--- config.mk ---
export PLATFORM = asap7
export DESIGN_NAME = tt_um_jimktrains_vslc_prescaler
export DESIGN_NICKNAME = d
export VERILOG_FILES = /design/src/rtl/vslc_pkg.sv /design/src/rtl/vslc_sync_edge.sv /design/src/rtl/tt_um_jimktrains_vslc_prescaler.sv
export SDC_FILE = /design/constraint.sdc
export NUM_CORES = 1
export LEC_CHECK = 0
export BUFFER_PORTS_ARGS = -buffer_cell BUFx3_ASAP7_75t_R
export CORE_ASPECT_RATIO = 1.25
export CORE_MARGIN = 2
export CORE_UTILIZATION = 58
export CORNER = TC
export DETAILED_ROUTE_END_ITERATION = 12
export PLACE_DENSITY_LB_ADDON = 0.2
export SYNTH_ARGS = -nofsm -noshare
export SYNTH_HDL_FRONTEND = slang
export SYNTH_HIERARCHICAL = 1
export SYNTH_MINIMUM_KEEP_SIZE = 0
export SYNTH_SLANG_ARGS = --single-unit
--- constraint.sdc ---
# times in ps, capacitances in fF
create_clock -name clk -period 380 [get_ports clk]
set_input_delay 76 -clock clk [delete_from_list [all_inputs] [get_ports clk]]
set_output_delay 76 -clock clk [all_outputs]
set_load 1 [all_outputs]
--- src/rtl/vslc_pkg.sv ---
// Shared definitions for the VSLC timer block family.
//
// Contents:
//   DIV_WIDTH_DEFAULT  default width of prescaler divisor/counter
//   SRC_CLK / SRC_EXT  src_sel encodings (count clk / count ext_in edges)
//   EDGE_RISE / EDGE_FALL  ext_edge encodings
//   edge_detect()      single-cycle edge detect from synced + history bits
package vslc_pkg;

    localparam int DIV_WIDTH_DEFAULT = 16;

    localparam logic SRC_CLK   = 1'b0;
    localparam logic SRC_EXT   = 1'b1;

    localparam logic EDGE_RISE = 1'b0;
    localparam logic EDGE_FALL = 1'b1;

    // High for one cycle when the synchronised level has just made the
    // selected transition (history holds the previous synchronised level).
    function automatic logic edge_detect(
        input logic edge_sel,
        input logic synced,
        input logic hist
    );
        return (edge_sel == EDGE_FALL) ? (~synced & hist) : (synced & ~hist);
    endfunction

endpackage

--- src/rtl/vslc_sync_edge.sv ---
// Synchroniser plus edge detector for an asynchronous VSLC input pin.
//
// Ports:
//   clk        system clock, all logic on posedge
//   rst_n      synchronous active-low reset; clears every flop
//   din        asynchronous input pin
//   edge_sel   EDGE_RISE: rising edges detected, EDGE_FALL: falling edges
//   ext_event  registered one-cycle pulse per detected edge
//
// A din transition shows up on ext_event SYNC_STAGES+1 clk edges later:
// SYNC_STAGES synchroniser flops, then the registered detector output.
// SYNC_STAGES must be at least 2 for metastability protection.
module vslc_sync_edge
    import vslc_pkg::*;
#(
    parameter int SYNC_STAGES = 2
) (
    input  logic clk,
    input  logic rst_n,
    input  logic din,
    input  logic edge_sel,
    output logic ext_event
);

    logic [SYNC_STAGES-1:0] sync_reg;
    logic                   hist_reg;
    logic                   ext_event_reg;

    generate
        for (genvar gi = 0; gi < SYNC_STAGES; gi++) begin : g_sync
            if (gi == 0) begin : g_first
                always_ff @(posedge clk) begin
                    if (!rst_n) sync_reg[gi] <= 1'b0;
                    else        sync_reg[gi] <= din;
                end
            end else begin : g_chain
                always_ff @(posedge clk) begin
                    if (!rst_n) sync_reg[gi] <= 1'b0;
                    else        sync_reg[gi] <= sync_reg[gi-1];
                end
            end
        end
    endgenerate

    always_ff @(posedge clk) begin
        if (!rst_n) begin
            hist_reg      <= 1'b0;
            ext_event_reg <= 1'b0;
        end else begin
            hist_reg      <= sync_reg[SYNC_STAGES-1];
            ext_event_reg <= edge_detect(edge_sel, sync_reg[SYNC_STAGES-1], hist_reg);
        end
    end

    assign ext_event = ext_event_reg;

endmodule

--- src/rtl/tt_um_jimktrains_vslc_prescaler.sv ---
// VSLC prescaler: tick source for the VSLC timer's timer_clk input.
//
// Divides clk (src_sel=SRC_CLK) or synchronised ext_in edges
// (src_sel=SRC_EXT) by a programmable divisor, producing a square wave
// whose halves each last div_active+1 count events.
//
// Ports:
//   clk          system clock
//   rst_n        synchronous active-low reset
//   enable       1 = run; 0 = hold outputs low, clear counter
//   src_sel      count source select
//   ext_in       asynchronous external event pin
//   ext_edge     which ext_in edge counts (EDGE_RISE / EDGE_FALL)
//   div_in       new divisor value
//   div_wr       one-cycle strobe capturing div_in
//   timer_clk    divided square wave
//   tick         one-cycle pulse when timer_clk goes 0->1
//   div_pending  shadow holds a divisor not yet applied
//   div_active   divisor currently in use
//
// Divisor updates while running land in a shadow register and are only
// transferred at a half-period wrap, so the output never glitches.
module tt_um_jimktrains_vslc_prescaler
    import vslc_pkg::*;
#(
    parameter int          DIV_WIDTH   = DIV_WIDTH_DEFAULT,
    parameter int          SYNC_STAGES = 2,
    parameter int unsigned RESET_DIV   = 0
) (
    input  logic                 clk,
    input  logic                 rst_n,
    input  logic                 enable,
    input  logic                 src_sel,
    input  logic                 ext_in,
    input  logic                 ext_edge,
    input  logic [DIV_WIDTH-1:0] div_in,
    input  logic                 div_wr,
    output logic                 timer_clk,
    output logic                 tick,
    output logic                 div_pending,
    output logic [DIV_WIDTH-1:0] div_active
);

    localparam logic [DIV_WIDTH-1:0] RESET_DIV_W = DIV_WIDTH'(RESET_DIV);

    logic                 ext_event;
    logic                 ce;
    logic                 wrap;

    logic [DIV_WIDTH-1:0] counter_reg,    counter_next;
    logic                 timer_clk_reg,  timer_clk_next;
    logic                 tick_reg,       tick_next;
    logic [DIV_WIDTH-1:0] div_active_reg, div_active_next;
    logic [DIV_WIDTH-1:0] shadow_reg,     shadow_next;
    logic                 div_pending_reg, div_pending_next;

    vslc_sync_edge #(
        .SYNC_STAGES (SYNC_STAGES)
    ) u_sync_edge (
        .clk       (clk),
        .rst_n     (rst_n),
        .din       (ext_in),
        .edge_sel  (ext_edge),
        .ext_event (ext_event)
    );

    assign ce   = enable & ((src_sel == SRC_EXT) ? ext_event : 1'b1);
    // Wrap always compares against the divisor in use this cycle, even if
    // a div_wr arrives on the same cycle.
    assign wrap = ce & (counter_reg == div_active_reg);

    always_comb begin
        counter_next     = counter_reg;
        timer_clk_next   = timer_clk_reg;
        tick_next        = 1'b0;
        div_active_next  = div_active_reg;
        shadow_next      = shadow_reg;
        div_pending_next = div_pending_reg;

        if (!enable) begin
            // Idle: nothing is being generated, so any divisor can be
            // applied straight away without risk of a glitch.
            counter_next     = '0;
            timer_clk_next   = 1'b0;
            div_pending_next = 1'b0;
            if (div_wr) begin
                div_active_next = div_in;
                shadow_next     = div_in;
            end else if (div_pending_reg) begin
                div_active_next = shadow_reg;
            end
        end else begin
            if (ce) begin
                if (wrap) begin
                    counter_next   = '0;
                    timer_clk_next = ~timer_clk_reg;
                    tick_next      = ~timer_clk_reg;
                end else begin
                    counter_next   = counter_reg + DIV_WIDTH'(1);
                end
            end

            if (div_wr) begin
                shadow_next = div_in;
                if (wrap) begin
                    // Already at a half-period boundary: apply directly.
                    div_active_next  = div_in;
                    div_pending_next = 1'b0;
                end else begin
                    div_pending_next = 1'b1;
                end
            end else if (wrap && div_pending_reg) begin
                div_active_next  = shadow_reg;
                div_pending_next = 1'b0;
            end
        end
    end

    always_ff @(posedge clk) begin
        if (!rst_n) begin
            counter_reg     <= '0;
            timer_clk_reg   <= 1'b0;
            tick_reg        <= 1'b0;
            div_active_reg  <= RESET_DIV_W;
            shadow_reg      <= RESET_DIV_W;
            div_pending_reg <= 1'b0;
        end else begin
            counter_reg     <= counter_next;
            timer_clk_reg   <= timer_clk_next;
            tick_reg        <= tick_next;
            div_active_reg  <= div_active_next;
            shadow_reg      <= shadow_next;
            div_pending_reg <= div_pending_next;
        end
    end

    assign timer_clk   = timer_clk_reg;
    assign tick        = tick_reg;
    assign div_pending = div_pending_reg;
    assign div_active  = div_active_reg;

endmodule

--- asap7_excerpts/config.mk ---
# Excerpt of asap7/config.mk
# The design's config.mk overrides what is set with ?=.
export DONT_USE_CELLS          = *x1p*_ASAP7* *xp*_ASAP7*
export DONT_USE_CELLS          += SDF* ICG*
export PLACE_DENSITY ?= 0.60
export MIN_ROUTING_LAYER       ?= M2
export MIN_CLK_ROUTING_LAYER   ?= M4
export MAX_ROUTING_LAYER       ?= M7
--- asap7_excerpts/tech.lef ---
# Excerpt of asap7/lef/asap7_tech_1x_201209.lef
LAYER M1
  TYPE ROUTING ;
  DIRECTION VERTICAL ;
  PITCH 0.036 ;
  WIDTH 0.018 ;
END M1
LAYER M2
  TYPE ROUTING ;
  DIRECTION HORIZONTAL ;
  WIDTH 0.018 ;
  PITCH 0.045 0.036 ;
END M2
LAYER M3
  TYPE ROUTING ;
  DIRECTION VERTICAL ;
  PITCH 0.036 ;
  WIDTH 0.018 ;
END M3
LAYER M4
  TYPE ROUTING ;
  DIRECTION HORIZONTAL ;
  PITCH 0.048 ;
  WIDTH 0.024 ;
END M4
LAYER M5
  TYPE ROUTING ;
  DIRECTION VERTICAL ;
  PITCH 0.048 ;
  WIDTH 0.024 ;
END M5
LAYER M6
  TYPE ROUTING ;
  DIRECTION HORIZONTAL ;
  PITCH 0.064 ;
  WIDTH 0.032 ;
END M6
LAYER M7
  TYPE ROUTING ;
  DIRECTION VERTICAL ;
  PITCH 0.064 ;
  WIDTH 0.032 ;
  TYPE ROUTING ;
  DIRECTION VERTICAL ;
END M7
# Excerpt of asap7/lef/asap7sc7p5t_28_R_1x_220121a.lef
SITE asap7sc7p5t
  CLASS CORE ;
  SIZE 0.054 BY 0.270 ;
END asap7sc7p5t
--- asap7_excerpts/setRC.tcl ---
# Excerpt of asap7/setRC.tcl
# Resistance in kohm and capacitance in fF, per um of wire. Final timing uses extracted values instead.
set_layer_rc -layer M2 -resistance 4.62311E-02 -capacitance 1.84542E-01
set_layer_rc -layer M3 -resistance 3.63251E-02 -capacitance 1.53955E-01
set_layer_rc -layer M4 -resistance 2.03083E-02 -capacitance 1.89434E-01
set_layer_rc -layer M5 -resistance 1.93005E-02 -capacitance 1.71593E-01
set_layer_rc -layer M6 -resistance 1.18619E-02 -capacitance 1.76146E-01
set_layer_rc -layer M7 -resistance 1.25311E-02 -capacitance 1.47030E-01
set_wire_rc -signal -resistance 3.23151E-02 -capacitance 1.73323E-01
set_wire_rc -clock -resistance 5.13971E-02 -capacitance 1.44549E-01
--- asap7_excerpts/cells.lib ---
/* An excerpt, not the whole library; the values are those that the flow read. It holds, for a
   selection of cell families, the type with the most total area after synthesis of the first run.
   It also covers part of the worst setup path after layout of the first run. Some of that path's
   arcs have their delay table, with only the index points near the path's slews and loads. Further
   tables are examples, with their first few index points only. Units and nominal conditions, the
   same in each file, are given once. Everything else is left out. */
/* asap7/lib/NLDM/asap7sc7p5t_OA_RVT_TT_nldm_211120.lib.gz */
library (asap7sc7p5t_OA_RVT_TT_nldm_211120) {
  delay_model : table_lookup;
  capacitive_load_unit (1,ff);
  leakage_power_unit : "1pW";
  time_unit : "1ps";
  voltage_unit : "1V";
  nom_temperature : 25;
  nom_voltage : 0.7;
  operating_conditions (PVT_0P7V_25C) {
    process : 1;
    temperature : 25;
    voltage : 0.7;
  }
  lu_table_template (delay_template_7x7_x1) {
    variable_1 : input_net_transition;
    variable_2 : total_output_net_capacitance;
  }
  cell (OA211x2_ASAP7_75t_R) {
    area : 0.11664;
    leakage_power () {
      value : 158.446;
    }
    pin (Y) {
      direction : output;
      function : "(A1 * B * C) + (A2 * B * C)";
    }
    pin (A1) {
      direction : input;
      capacitance : 0.488092;
    }
    pin (A2) {
      direction : input;
      capacitance : 0.516908;
    }
    pin (B) {
      direction : input;
      capacitance : 0.393812;
    }
    pin (C) {
      direction : input;
      capacitance : 0.404454;
    }
  }
  cell (OAI21x1_ASAP7_75t_R) {
    area : 0.11664;
    pin (Y) {
      direction : output;
      function : "(!A1 * !A2) + (!B)";
      timing () {
        related_pin : "A1";
        timing_sense : negative_unate;
        timing_type : combinational;
        cell_rise (delay_template_7x7_x1) {
          index_1 ("20, 40, 80");
          index_2 ("5.76, 11.52");
          values ( \
            "34.8714, 57.1136", \
            "41.7025, 63.7443", \
            "54.438, 77.4349" \
          );
        }
      }
    }
    pin (A1) {
      direction : input;
      capacitance : 1.1124;
    }
    pin (A2) {
      direction : input;
      capacitance : 0.952497;
    }
    pin (B) {
      direction : input;
      capacitance : 1.25069;
    }
  }
}
/* asap7/lib/NLDM/asap7sc7p5t_SEQ_RVT_TT_nldm_220123.lib */
library (asap7sc7p5t_SEQ_RVT_TT_nldm_220123) {
  lu_table_template (delay_template_7x7) {
    variable_1 : input_net_transition;
    variable_2 : total_output_net_capacitance;
  }
  power_lut_template (passive_power_template_7x1) {
    variable_1 : input_transition_time;
  }
  cell (DFFHQNx1_ASAP7_75t_R) {
    area : 0.2916;
    leakage_power () {
      value : 229.737;
    }
    pin (QN) {
      direction : output;
      function : "IQN";
      timing () {
        related_pin : "CLK";
        timing_sense : non_unate;
        timing_type : rising_edge;
        cell_fall (delay_template_7x7) {
          index_1 ("20, 40, 80");
          index_2 ("2.88, 5.76, 11.52");
          values ( \
            "63.9543, 76.3841, 97.0178", \
            "69.5821, 82.014, 102.663", \
            "77.3232, 89.7627, 110.403" \
          );
        }
      }
    }
    pin (CLK) {
      direction : input;
      capacitance : 0.474736;
      internal_power () {
        when : "(!D * !QN)";
        fall_power (passive_power_template_7x1) {
          index_1 ("5, 10");
          values ( \
            "0.573837, 0.570405" \
          );
        }
      }
    }
    pin (D) {
      direction : input;
      capacitance : 0.558822;
    }
    ff (IQN,IQNN) {
      clocked_on : "CLK";
      next_state : "!D";
    }
  }
}
/* asap7/lib/NLDM/asap7sc7p5t_SIMPLE_RVT_TT_nldm_211120.lib.gz */
library (asap7sc7p5t_SIMPLE_RVT_TT_nldm_211120) {
  lu_table_template (delay_template_7x7_x1) {
    variable_1 : input_net_transition;
    variable_2 : total_output_net_capacitance;
  }
  cell (AND2x2_ASAP7_75t_R) {
    area : 0.08748;
    leakage_power () {
      value : 149.786;
    }
    pin (Y) {
      direction : output;
      function : "(A * B)";
    }
    pin (A) {
      direction : input;
      capacitance : 0.483326;
    }
    pin (B) {
      direction : input;
      capacitance : 0.526322;
    }
  }
  cell (AND4x1_ASAP7_75t_R) {
    area : 0.10206;
    pin (Y) {
      direction : output;
      function : "(A * B * C * D)";
      timing () {
        related_pin : "A";
        timing_sense : positive_unate;
        timing_type : combinational;
        cell_rise (delay_template_7x7_x1) {
          index_1 ("5, 10, 20, 40");
          index_2 ("1.44, 2.88");
          values ( \
            "30.5538, 37.5555", \
            "31.7214, 38.6715", \
            "34.3027, 41.2806", \
            "39.5415, 46.5247" \
          );
        }
      }
    }
    pin (A) {
      direction : input;
      capacitance : 0.59462;
    }
    pin (B) {
      direction : input;
      capacitance : 0.552521;
    }
    pin (C) {
      direction : input;
      capacitance : 0.549304;
    }
    pin (D) {
      direction : input;
      capacitance : 0.567779;
    }
  }
  cell (NAND3x1_ASAP7_75t_R) {
    area : 0.16038;
    pin (Y) {
      direction : output;
      function : "(!A) + (!B) + (!C)";
      timing () {
        related_pin : "B";
        timing_sense : negative_unate;
        timing_type : combinational;
        cell_fall (delay_template_7x7_x1) {
          index_1 ("20, 40");
          index_2 ("2.88, 5.76, 11.52");
          values ( \
            "18.4197, 26.5302, 42.5503", \
            "22.3745, 31.3846, 47.615" \
          );
        }
      }
    }
    pin (A) {
      direction : input;
      capacitance : 1.29358;
    }
    pin (B) {
      direction : input;
      capacitance : 1.26033;
    }
    pin (C) {
      direction : input;
      capacitance : 1.208;
    }
  }
  cell (XNOR2x2_ASAP7_75t_R) {
    area : 0.16038;
    leakage_power () {
      value : 236.537;
    }
    pin (Y) {
      direction : output;
      function : "(A * B) + (!A * !B)";
    }
    pin (A) {
      direction : input;
      capacitance : 0.972655;
    }
    pin (B) {
      direction : input;
      capacitance : 0.940348;
    }
  }
}
# == After elaboration in Yosys (flattened, before gate mapping) ==
# Index checks and enable logic that the tools add are counted.
# word_totals
output_inout_bits,19
elab_cells,40
reg_bits,55
input_bits,23
# op_classes
eq_ne,3
reduce_logical,7
bitwise_logic,7
addsub,1
mux,12
# op_table
cell,count
16-bit 2-to-1 mux,7
16-bit by 1-bit adder with 16-bit output (second input constant),1
16-bit equality test,1
1-bit 2-to-1 mux,5
1-bit AND,4
2-bit AND reduction,2
4-bit AND reduction,1
3-bit by 1-bit inequality test with 1-bit output (second input constant),1
3-bit by 2-bit inequality test with 1-bit output (second input constant),1
1-bit inverter,3
3-bit AND reduction,1
3-bit nonzero test,1
2-bit nonzero test,1
1-bit logical AND,1

# == Logic depth before layout (Yosys ltp) ==
# Gate-level depths: netlist of the first run.
# depth
depth_word,7
depth_mapped,8
depth_no_buf,5

# == By module ==
# Netlist of the first run, hierarchy kept.
# by_module_without_submodules
mod,n_inst,area_per_inst_um2,seq_area_each_um2,cells_each
tt_um_jimktrains_vslc_prescaler,1,37.252,14.872,280
vslc_sync_edge,1,1.939,1.166,15

# == Worst setup path after synthesis of the first run ==
# Ideal clock, no wire load.
# synth_path
path_kind,reg-to-reg
startpoint,register counter_reg[0]
endpoint,register counter_reg[15]
t_required_ps,365.1
setup_time_ps,14.9
slack_ps,90.3
n_path_buf,1
path_stages_with_launch,7
synth_period_minus_slack_ps,289.7
arrival_time_ps,274.9
path_cell_list,DFFHQNx1 > BUFx6f > OR5x1 > OR4x1 > OR4x1 > XOR2x2 > AND2x4
# synth_via
elab_chain_len,3
word_cells_on_any_way,4
cone_classes,add/sub (1); eq/ne (1); mux (1); bitwise (1)
# synth_lines
element,line_no,source
from (decl),tt_um_jimktrains_vslc_prescaler.sv:50,"logic [DIV_WIDTH-1:0] counter_reg, counter_next;"
from (signal assigned),tt_um_jimktrains_vslc_prescaler.sv:128,counter_reg <= counter_next;
"parallel branches: the longest is 2 deep, another holds 16-bit by 1-bit adder with 16-bit output",n/a,
16-bit 2-to-1 mux (*),tt_um_jimktrains_vslc_prescaler.sv:94,if (wrap) begin
# Every way passes the cells marked *.
# A chain may end at the register's enable or synchronous reset.

# == Worst setup path in the final report of the first run ==
# layout_path
startpoint,register counter_reg[1]
endpoint,"register div_active_reg[11], in the netlist div_active[11]"
# layout_via
elab_chain_len,5
word_cells_on_any_way,6
cone_classes,eq/ne (3); bitwise (1); reduce/logical (2)
# layout_lines
element,line_no,source
16-bit equality test (*),tt_um_jimktrains_vslc_prescaler.sv:70,assign wrap = ce & (counter_reg == div_active_reg);
1-bit AND (*),tt_um_jimktrains_vslc_prescaler.sv:70,
1-bit logical AND,tt_um_jimktrains_vslc_prescaler.sv:112,end else if (wrap && div_pending_reg) begin
3-bit by 1-bit inequality test with 1-bit output (no source line),n/a,
3-bit AND reduction (no source line) (*),n/a,
to (signal assigned),tt_um_jimktrains_vslc_prescaler.sv:131,div_active_reg <= div_active_next;
to (decl),tt_um_jimktrains_vslc_prescaler.sv:53,"logic [DIV_WIDTH-1:0] div_active_reg, div_active_next;"
# Mark *: on every way between the ends. The rest lies on a longest branch, timed or not.

# == Cells and area after synthesis of the first run, for the excerpt's cell types ==
# synth_cell_usage
cell,count,area_um2
DFFHQNx1,55,16.038
OA211x2,33,3.849
XNOR2x2,16,2.566
AND2x2,27,2.362
OAI21x1,5,0.583
AND4x1,3,0.306
NAND3x1,1,0.160
types not in the excerpt (20),155,13.326
total,295,39.191

# == Cell delays on the worst setup path of the routed design of the first run ==
# Extracted parasitics: loads include the wires, and delays are computed at the effective capacitance, not at the whole load.
# layout_launch
path_kind,reg-to-reg
launch_clk_at_ps,58.9
# layout_path_arcs
cell,arc,edges,input_wire_delay_ps,input_transition_ps,load_fF,arc_delay_ps,out_arrival_ps
DFFHQNx1,CLK to QN,rise to fall,0.0,50.0,6.96,88.1,147.0
XNOR2x2,B to Y,fall to rise,0.5,62.9,0.75,40.0,187.5
AND4x1,A to Y,rise to rise,0.1,11.2,1.84,33.9,221.5
NAND3x1,B to Y,rise to fall,0.1,24.6,9.31,36.6,258.2
OAI21x1,A1 to Y,fall to rise,1.9,66.7,11.26,71.2,331.4
AO21x2,A2 to Y,rise to rise,1.8,112.5,0.64,38.9,372.1
# layout_path_end
arrival_time_ps,372.1
t_required_ps,428.7
slack_ps,56.6

==> results of run 1 <==
==> metal layers <==
layer | share of wire, % | track usage [%]
M6 | 0 | 0
M7 | 0 | 0
M4 | 8.2 | 2.44
M3 | 49 | 11.5
M5 | 4.0 | 1.89
M2 | 38 | 11.4
==> stage by stage <==
step	instances	utilization, %	hold slack [ps]	power [uW]
finish	383	67.0	24.7	346
detailed placement	375	65.5	61.6	254
floorplan	295	-	60.3	243
CTS	383	67.0	23.7	347
global placement	375	65.5	61.0	253
global route	383	67.0	19.5	356
==> placed cells by master, fill, tap and decap left out, drive strengths merged <==
| cell type | synthesis | final |
|---|---|---|
| DFFHQN | 55 | 55 |
| OR3 | 8 | 8 |
| OA211 | 33 | 33 |
| AND3 | 13 | 13 |
| AO21 | 17 | 17 |
| OR4 | 8 | 8 |
| XNOR2 | 16 | 16 |
| NAND3 | 1 | 1 |
| NAND2 | 27 | 27 |
| NOR2 | 1 | 1 |
| AND5 | 1 | 1 |
| XOR2 | 7 | 7 |
| OA21 | 5 | 5 |
| AND4 | 3 | 3 |
| OR5 | 5 | 5 |
| AND2 | 28 | 28 |
| BUF | 32 | 53 |
| AO32 | 1 | 1 |
| AOI21 | 1 | 1 |
| INV | 27 | 28 |
| OAI21 | 5 | 5 |
| OR2 | 1 | 1 |
==> power by group through the flow <==
| stage | logic (uW) | registers [uW] | clock network, uW |
|---|---|---|---|
| floorplan | 51.9 | 191 | 0 |
| detailed placement | 61.6 | 192 | 0 |
| global route | 64.6 | 185 | 106 |
| CTS | 61.8 | 184 | 101 |
| global placement | 61.2 | 192 | 0 |
| finish | 61.6 | 184 | 101 |
==> logic make-up after synthesis <==
family / synth area share [%]
buffers and inverters: 9.67
flip-flops: 40.9
AND/OR/NAND/NOR: 22.6
XOR/XNOR: 9.41
AO/OA/AOI/OAI: 17.4
==> final cells by class <==
cell class | instances | area (um^2) | share of cell area, %
clock buffer | 7 | 0.875 | 2.01
clock inverter | 1 | 0.117 | 0.268
inverter | 27 | 1.20 | 2.75
multi-input combinational | 181 | 19.4 | 44.5
sequential | 55 | 16.0 | 36.8
tap | 66 | 1.92 | 4.42
timing repair buffer | 46 | 4.02 | 9.24
==> worst paths after layout <==
path                                         startpoint                       to  slack [ps]  cells after the start
worst max-delay path                     counter_reg[1]           div_active[11]          57                      5
worst min-delay path                             ext_in  u_sync_edge/sync_reg[0]          25                      2
worst max register to register           counter_reg[1]           div_active[11]          57                      5
worst min register to register  u_sync_edge/sync_reg[0]  u_sync_edge/sync_reg[1]          55                      2
==> synthesized netlist by cell type, drive strengths merged <==
cell type	n	area, um^2
OR4	8	0.816
OR5	5	0.583
OA211	33	3.85
AND5	1	0.117
NAND2	27	2.36
OA21	5	0.510
DFFHQN	55	16.0
XOR2	7	1.12
OAI21	5	0.583
NOR2	1	0.0875
XNOR2	16	2.57
AND2	28	2.51
AND4	3	0.306
AO21	17	1.63
OR2	1	0.0875
OR3	8	0.700
AOI21	1	0.117
NAND3	1	0.160
INV	27	1.20
AO32	1	0.117
BUF	32	2.60
AND3	13	1.14
==> summary.md, run 1 <==
| Metric | Value |
|---|---|
| Slew @ Worst Pin | between 100 and 150 ps |
| Fin nets | about 340 |
| Unique cell type count in the Yosys netlist | 27 |
| RSZ-0062 raised after global routing | no |
| Worst max-slew margin expressed relative to the limit | approximately 65% |
| Sw Ratio | about a quarter |
| WP data arrival | approximately 370 ps |
| Total of max-cap violations | 0 |
| Post-detailed-route count of antenna-violating nets | 0 |
| Number of nets in the synthesized netlist | approximately 320 |
| Reported net switching power | around 91 uW |
| Number of buffers inserted during clock tree synthesis | 5 |
| Leakage | slightly above 0.04 uW |
| Effective utilization at floorplan | about 60% |
| Crit path cell chain | XNOR2x2 -> AND4x1 -> NAND3x1 -> OAI21x1 -> AO21x2 |
| Post-route cell area | roughly 44 um^2 |
| Count of mapped cells out of synthesis | 295 |
| Syn Area/Cell | about 0.13 um^2 |
| GP Congestion | between 0.5 and 0.6 |
| Drt pass-1 iters | 3 |
| CTS clk-pin slew, worst paths | 52 ps |
| Maximum level of the CTS H-tree | 2 |
| Part of the power in the clock network | about 29% |
| Max Clock Skew | between 7 and 8 ps |
| Fillcell total | 340 |
| Core area | 65.0 um^2 |
| Number of flip-flops and latches in the synthesized netlist | 55 |
| Root Driver | BUFx2 |
| Die W | ~11 um |
| HP Class | in2reg |
| Largest stage delay, worst path | between 80 and 90 ps |
| Vias | between 2000 and 3000 |
| Fraction of layout instances using a drive strength above 1 | roughly half |
| # rows | 33 |
| Setup ws final | 56.6 ps |
| Combined buffer and inverter count along the critical path | 0 |
| Post-CTS resize count | 0 |
| Number of global-route vias before repair | 2355 |
| Syn-to-layout area delta | 11.1% |
| First-pass GRT wire length | between 1 and 1.5 mm |
| Number of placed I/O pins | 42 |
| TritonCTS clock tree | done |
| Setup violations, final | 0 |
| Register share of total power | 53.1% |
| Length of routed M4 wiring | around 56 um |
| Required time worst endpoint | roughly 430 ps |
| Final WL | 682 um |
| Yosys warnings | 33 |
| Pin count of the biggest net entering global routing | 39 |
| Final hold violation count | 0 |
| Portion of the clock cycle consumed by the worst path in the final layout | 85.1% |
| Seq/Total Area, Yosys | slightly above 40% |
| Peak VDD IR | approximately 2.4 mV |
| Fraction of power consumed by combinational cells | between 10% and 20% |
| Pre-CTS setup slack | 40.3 ps |
| Routed via count divided by cell count | around 6.6 |
| Grt total ovfl | 0 |
| Number of DRC violations after detailed-routing iteration 0 | between 100 and 150 |
| Routed len/inst | about 1.8 um |
| Type of element launching the critical path | register |
| Die height | roughly 13 um |
| Cell Area, Synth | a little under 40 um^2 |
| Setup Fix Bufs, Post-CTS | 0 |
| Path type of the worst setup path | reg2reg |
| IO Port Bufs | approximately 40 |
| Critical Path End Type | register |
| Wire length on M3 | 335 um |
| Cell Int Power | 256 uW |
| Total half-perimeter wirelength after legalization and detailed placement | between 500 and 600 um |
| Cell family with most CP delay | compound AO/OA/AOI/OAI gates |
| Power per cell area | 7960 nW/um^2 |
| Count of hold-fix buffers inserted at cts | 0 |
| Setup Total Neg Slack | 0 ps |
| Clock latency at the later pin of the worst-skew pair | between 60 and 70 ps |
| DRC violations left | 0 |
| Die footprint | roughly 150 um^2 |
| # clock sinks | 55 |
| Overall track demand over capacity in global routing | approximately 5.6% |
| Highest attainable clock frequency | 3090 MHz |
| Highest-delay cell along the critical path | DFFHQNx1 |
| Cell area after placement | around 43 um^2 |
| Max-slew violations | 0 |
| Number of antenna repair diodes | 0 |
| Clock Path Buffers | 2 |
| Post-layout minimum cycle time | around 320 ps |
| Result of the run | finished clean |
| Total routed wire length on the M2 layer | approximately 260 um |
| CP Max Fanout | 16 |
Note: power is estimated with default switching activity, not from simulation.
==> run 2: changes to the inputs <==
==> constraint.sdc (replaced) <==
# times in ps, capacitances in fF
create_clock -name clk -period 380 [get_ports clk]
set_input_delay 19 -clock clk [delete_from_list [all_inputs] [get_ports clk]]
set_output_delay 19 -clock clk [all_outputs]
set_load 1 [all_outputs]
==> run 2 against run 1 <==
  * Total power about the same
  * Worst setup slack worse by 0.41 ps
  * Register-to-register slack about the same
  * Worst hold slack worse by 23 ps
  * Critical endpoint is now div_active[12]
  * Largest power group unchanged
==> summary.md, run 2 (synthesis gave the netlist of run 1 again) <==
| Metric | Value |
|---|---|
| Final hold violation count | 0 |
| CP Max Fanout | 16 |
| Vias | between 2000 and 3000 |
| Maximum level of the CTS H-tree | 2 |
| Result of the run | finished clean |
| Leakage | roughly 0.044 uW |
| Clock Path Buffers | 2 |
| Number of global-route vias before repair | approximately 2400 |
| Setup Total Neg Slack | 0 ps |
| Setup Fix Bufs, Post-CTS | 0 |
| Post-CTS resize count | 0 |
| First-pass GRT wire length | ~1.1 mm |
| Overall power consumption | 346 uW |
| Max-slew violations | 0 |
| Register share of total power | 53.1% |
| GP Congestion | approximately 0.56 |
| Overall track demand over capacity in global routing | 5.63% |
| Path type of the worst setup path | reg2reg |
| Core area | around 65 um^2 |
| Utilization after layout | 71.2% |
| Number of antenna repair diodes | 0 |
| Total of max-cap violations | 0 |
| HP Class | in2reg |
| Fraction of power consumed by combinational cells | 19.7% |
| Reported net switching power | slightly below 90 uW |
| Power per cell area | around 7500 nW/um^2 |
| Routed len/inst | between 1.5 and 2 um |
| Effective utilization at floorplan | 60.3% |
| Sw Ratio | 25.7% |
| Worst max-slew margin expressed relative to the limit | between 60% and 70% |
| Setup violations, final | 0 |
| TritonCTS clock tree | done |
| Slew @ Worst Pin | between 100 and 150 ps |
| IO Port Bufs | between 40 and 50 |
| WP data arrival | between 300 and 400 ps |
| Grt total ovfl | 0 |
| Type of element launching the critical path | register |
| Post-detailed-route count of antenna-violating nets | 0 |
| Number of placed I/O pins | between 40 and 50 |
| CTS clk-pin slew, worst paths | about 51 ps |
| Most frequent cells in the layout | DFFHQNx1, BUFx2, BUFx3, OA211x2 |
| Required time worst endpoint | between 400 and 500 ps |
| Fraction of layout instances using a drive strength above 1 | ~54% |
| Max Clock Skew | around 8.0 ps |
| Clock latency at the later pin of the worst-skew pair | between 60 and 70 ps |
| Routed via count divided by cell count | 6.31 |
| Most frequent standard cell in the layout excluding fill and tap cells | DFFHQNx1 |
| Fin nets | between 300 and 400 |
| Number of DRC violations after detailed-routing iteration 0 | 74 |
| Die W | 11.4 um |
| Final WL | roughly 700 um |
| Highest attainable clock frequency | 3090 MHz |
| Die footprint | about 150 um^2 |
| Launch instance of the worst min-delay path | rst_n |
| R2r startpoint | counter_reg[1] |
| Portion of the clock cycle consumed by the worst path in the final layout | 85.2% |
| Peak VDD IR | ~2.1 mV |
| Die height | 13.2 um |
| Drt pass-1 iters | 4 |
| # clock sinks | 55 |
| # rows | 33 |
| Launch point of the worst path | counter_reg[1] |
| Critical Path End Type | register |
| Part of the power in the clock network | 27.2% |
| DRC violations left | 0 |
| Root Driver | BUFx2 |
| Pin count of the biggest net entering global routing | 39 |
| RSZ-0062 raised after global routing | no |
| Number of buffers inserted during clock tree synthesis | 5 |
| Cell Int Power | between 200 and 300 uW |
| Total half-perimeter wirelength after legalization and detailed placement | between 500 and 600 um |
| Post-layout minimum cycle time | around 320 ps |
| Syn-to-layout area delta | 18.0% |
run 2: path summary, 6_finish.rpt:
check / endpoint / slack, ps / cells after the start
max: div_active[12] / 56 / 5
min: u_sync_edge/sync_reg[0] / 2 / 2
max reg2reg: div_active[12] / 56 / 5
min reg2reg: u_sync_edge/sync_reg[1] / 60 / 2
run 2: final cells by class:
cell class                 count  area [um^2]
multi-input combinational    181         19.4
clock buffer                   6        0.802
clock inverter                 1       0.0729
sequential                    55         16.0
timing repair buffer          85         6.85
tap                           66         1.92
fill                         332         18.7
inverter                      27         1.20
run 2: per-stage QoR:
stage	setup WS [ps]	hold WS (ps)	std cells	cell area, um^2
after floorplan	90.3	22.1	295	39.2
after global placement	67.5	41.5	374	42.5
final	56.2	1.80	421	46.2
after detailed placement	64.1	41.7	374	42.5
after global routing	47.6	0.861	421	46.2
after CTS	60.3	0.318	413	45.7
run 2: repair_timing:
action                                  4_1_cts  5_1_grt
hold buffers                                 32        8
endpoints found under the setup margin        0        0
hold endpoints to repair                     22        8
run 2: metal layers:
| layer | up-vias | part of all wire [%] | global-route usage, % | wire [um] |
|---|---|---|---|---|
| M7 | - | 0 | 0 | 0 |
| M5 | 0 | 3.9 | 1.68 | 28 |
| M2 | 1405 | 37 | 11.8 | 261 |
| M4 | 30 | 7.9 | 2.44 | 56 |
| M1 | 1103 | - | - | - |
| M6 | 0 | 0 | 0 | 0 |
| M3 | 120 | 51 | 11.5 | 363 |
run 2: power by group through the flow:
| stage | logic, uW | registers, uW | clock network, uW |
|---|---|---|---|
| floorplan | 51.9 | 191 | 0 |
| global placement | 61.1 | 192 | 0 |
| detailed placement | 61.3 | 192 | 0 |
| CTS | 67.0 | 184 | 94.8 |
| global route | 71.5 | 185 | 99.8 |
| finish | 68.2 | 184 | 94.1 |
run 2: worst max-delay path, cell delays in order (launching register included):
cell      delay (ps)
DFFHQNx1          85
XNOR2x2           39
AND4x1            34
NAND3x1           36
OAI21x1           71
AO21x2            40
==> run 3: changes to the inputs <==
--- a/config.mk
+++ b/config.mk
@@ -5,10 +5,11 @@
 export SDC_FILE = /design/constraint.sdc
 export NUM_CORES = 1
 export LEC_CHECK = 0
+export ABC_AREA = 1
 export BUFFER_PORTS_ARGS = -buffer_cell BUFx3_ASAP7_75t_R
 export CORE_ASPECT_RATIO = 1.25
 export CORE_MARGIN = 2
-export CORE_UTILIZATION = 58
+export CORE_UTILIZATION = 59
 export CORNER = TC
 export DETAILED_ROUTE_END_ITERATION = 12
 export PLACE_DENSITY_LB_ADDON = 0.2
==> run 3 against run 2 <==
  * Worst setup slack better by 12 ps
  * Clock skew is 0.071 ps lower
  * Worst hold slack better by 2.1 ps
  * Largest power group unchanged
  * Fmax is 3.8% higher
  * Clock power is 13% lower
==> summary.md, run 3 <==
| Metric | Value |
|---|---|
| Cell area after placement | 48.9 um^2 |
| Clock Path Buffers | 2 |
| Number of antenna repair diodes | 0 |
| Worst-case reg-to-reg path depth | 8 |
| Most instantiated library cell after synthesis | DFFHQNx1 |
| CTS clk-pin slew, worst paths | 50 ps |
| Ranking of synthesized cells by instance count | DFFHQNx1, NOR2x1, INVx1 |
| Peak VDD IR | between 1.5 and 2 mV |
| R2R Path End | div_active[13] |
| Utilization after layout | 70.2% |
| Vias | approximately 2800 |
| Proportion of netlist area held by the largest area contributor | between 30% and 40% |
| Post-layout minimum cycle time | around 310 ps |
| Path type of the worst setup path | reg2reg |
| Reported net switching power | between 90 and 100 uW |
| Hold Path Cell Cnt | 4 |
| Pin count of the biggest net entering global routing | 34 |
| Cell Area, Synth | ~45 um^2 |
| Fraction of power consumed by combinational cells | about 21% |
| HP Class | in2reg |
| Routed via count divided by cell count | 5.94 |
| First-pass GRT wire length | 1.26 mm |
| Number of flip-flops and latches in the synthesized netlist | 55 |
| Fin nets | 417 |
| Seq/Total Area, Yosys | about 36% |
| Number of buffers inserted during clock tree synthesis | 5 |
| WP data arrival | 354 ps |
| Result of the run | finished clean |
| DRC violations left | 0 |
| Max Clock Skew | 7.97 ps |
| Launch point of the worst path | counter_reg[6] |
| Maximum level of the CTS H-tree | 2 |
| Number of global-route vias before repair | approximately 2800 |
| Fillcell total | 391 |
| Number of nets in the synthesized netlist | between 300 and 400 |
| Library cell with the largest summed area after synthesis | DFFHQNx1 |
| Die footprint | between 150 and 200 um^2 |
| Synth top area cells | DFFHQNx1, NOR2x1, NAND3x1, XOR2x2, OAI21x1 |
| Power per cell area | 6480 nW/um^2 |
| R2r startpoint | counter_reg[6] |
| GP Congestion | 0.576 |
| Most frequent cells in the layout | DFFHQNx1, NOR2x1, BUFx3, INVx1, BUFx2 |
| Overall power consumption | roughly 330 uW |
| Syn Area/Cell | 0.132 um^2 |
| Setup Total Neg Slack | 0 ps |
| Root Driver | BUFx2 |
| Die height | around 14 um |
| Worst max-slew margin expressed relative to the limit | 39.1% |
| Core area | ~73 um^2 |
| Multi-input gate area | approximately 25 um^2 |
| Syn-to-layout area delta | 14.8% |
| TritonCTS clock tree | done |
| Inst Count DP | 435 |
| Portion of the clock cycle consumed by the worst path in the final layout | 82.1% |
| Count of mapped cells out of synthesis | 337 |
| Drt pass-1 iters | 3 |
| Async S/R FF share, synth | 0% |
| Clock latency at the later pin of the worst-skew pair | approximately 60 ps |
| Number of DRC violations after detailed-routing iteration 0 | 41 |
| Fraction of layout instances using a drive strength above 1 | between 30% and 40% |
| Sw Ratio | around 29% |
| Yosys warnings | 33 |
| Total of max-cap violations | 0 |
| Routed len/inst | around 1.6 um |
| Register share of total power | a little over half |
| Type of element launching the critical path | register |
| Final hold violation count | 0 |
| Setup violations, final | 0 |
| Total half-perimeter wirelength after legalization and detailed placement | approximately 600 um |
| Ys flop type | DFFHQNx1 |
| Required time worst endpoint | roughly 420 ps |
| Overall track demand over capacity in global routing | between 5 and 6% |
| Capture endpoint of the worst hold path | counter_reg[0] |
| Leakage | approximately 0.045 uW |
| Part of the power in the clock network | 24.7% |
| RSZ-0062 raised after global routing | no |
| Launch instance of the worst min-delay path | enable |
| Die W | between 10 and 15 um |
| Final WL | approximately 760 um |
| Storage element area | approximately 16 um^2 |
| Post-detailed-route count of antenna-violating nets | 0 |
| Count of non-filler cells in the finished layout | ~470 |
| Number of placed I/O pins | 42 |
| # clock sinks | 55 |
| IO Port Bufs | just over 40 |
| CP Max Fanout | 9 |
| Cell Int Power | about 240 uW |
| Post-route cell area | slightly above 50 um^2 |
| Internal reg-to-reg setup slack | approximately 68 ps |
| Grt total ovfl | 0 |
| Critical Path End Type | register |
| Highest attainable clock frequency | between 3000 and 4000 MHz |
| # rows | 35 |
| Most frequent standard cell in the layout excluding fill and tap cells | DFFHQNx1 |
| Effective utilization at floorplan | between 60% and 70% |
| Setup Fix Bufs, Post-CTS | 0 |
| Unique cell type count in the Yosys netlist | 27 |
| Max-slew violations | 0 |
| Slew @ Worst Pin | just under 200 ps |
## run 3: through the flow
stage / worst slack, ps / hold slack [ps]
final: 68.0 / 3.89
after global routing: 58.1 / 1.44
after CTS: 70.2 / 2.94
after detailed placement: 77.2 / 41.7
after global placement: 80.4 / 41.5
after floorplan: 99.1 / 19.6
## run 3: power by group through the flow
stage	clock network, uW	logic, uW	registers, uW
6_report	82.0	68.1	182
3_5_place_dp	0	64.6	190
4_1_cts	83.5	68.6	182
5_1_grt	87.9	71.5	182
2_1_floorplan	0	53.5	189
3_3_place_gp	0	64.2	189
## run 3: cells by family (layout without fill, tap and decap cells)
group | after synthesis | in the layout | synth area share [%]
AO/OA/AOI/OAI | 68 | 68 | 16.6
AND/OR/NAND/NOR | 126 | 126 | 29.6
buffers and inverters | 62 | 120 | 8.47
XOR/XNOR | 26 | 26 | 9.35
flip-flops | 55 | 55 | 36.0
## run 3: worst max-delay path by stage
| stage | to | slack (ps) | cells after the start |
|---|---|---|---|
| floorplan | counter_reg[10] | 99 | 9 |
| global placement | counter_reg[7] | 80 | 8 |
| detailed placement | counter_reg[7] | 77 | 8 |
| CTS | div_active[13] | 70 | 8 |
| global route | counter_reg[4] | 58 | 8 |
| finish | div_active[13] | 68 | 8 |
## run 3: final cells by class
cell class | count | area share, %
clock buffer | 8 | 1.39
inverter | 46 | 4.16
multi-input combinational | 220 | 48.4
sequential | 55 | 31.3
tap | 70 | 3.99
timing repair buffer | 66 | 10.8
## run 3: worst max-delay path, cell delays in order, from the launching register on
cell and delay, ps:
DFFHQNx1 82, XNOR2x2 39, NAND2x1 10, NOR2x1 15, NAND3x1 15, OAI21x1 59, BUFx6f 42, NAND3x1 13
AOI21x1 16
## run 3: routing by layer
metal	track usage [%]	part of all wire (%)	wire length, um	vias up
M7	0	0	0	-
M6	0	0	0	0
M5	2.52	5.4	41	0
M4	2.05	5.4	41	42
M3	12.8	53	400	92
M2	10.7	36	273	1454
M1	-	-	-	1172
## run 3: repair_timing
item                      in CTS  in global routing
hold buffers                  22                  0
resized for setup              0                  0
hold endpoints to repair      24                  0
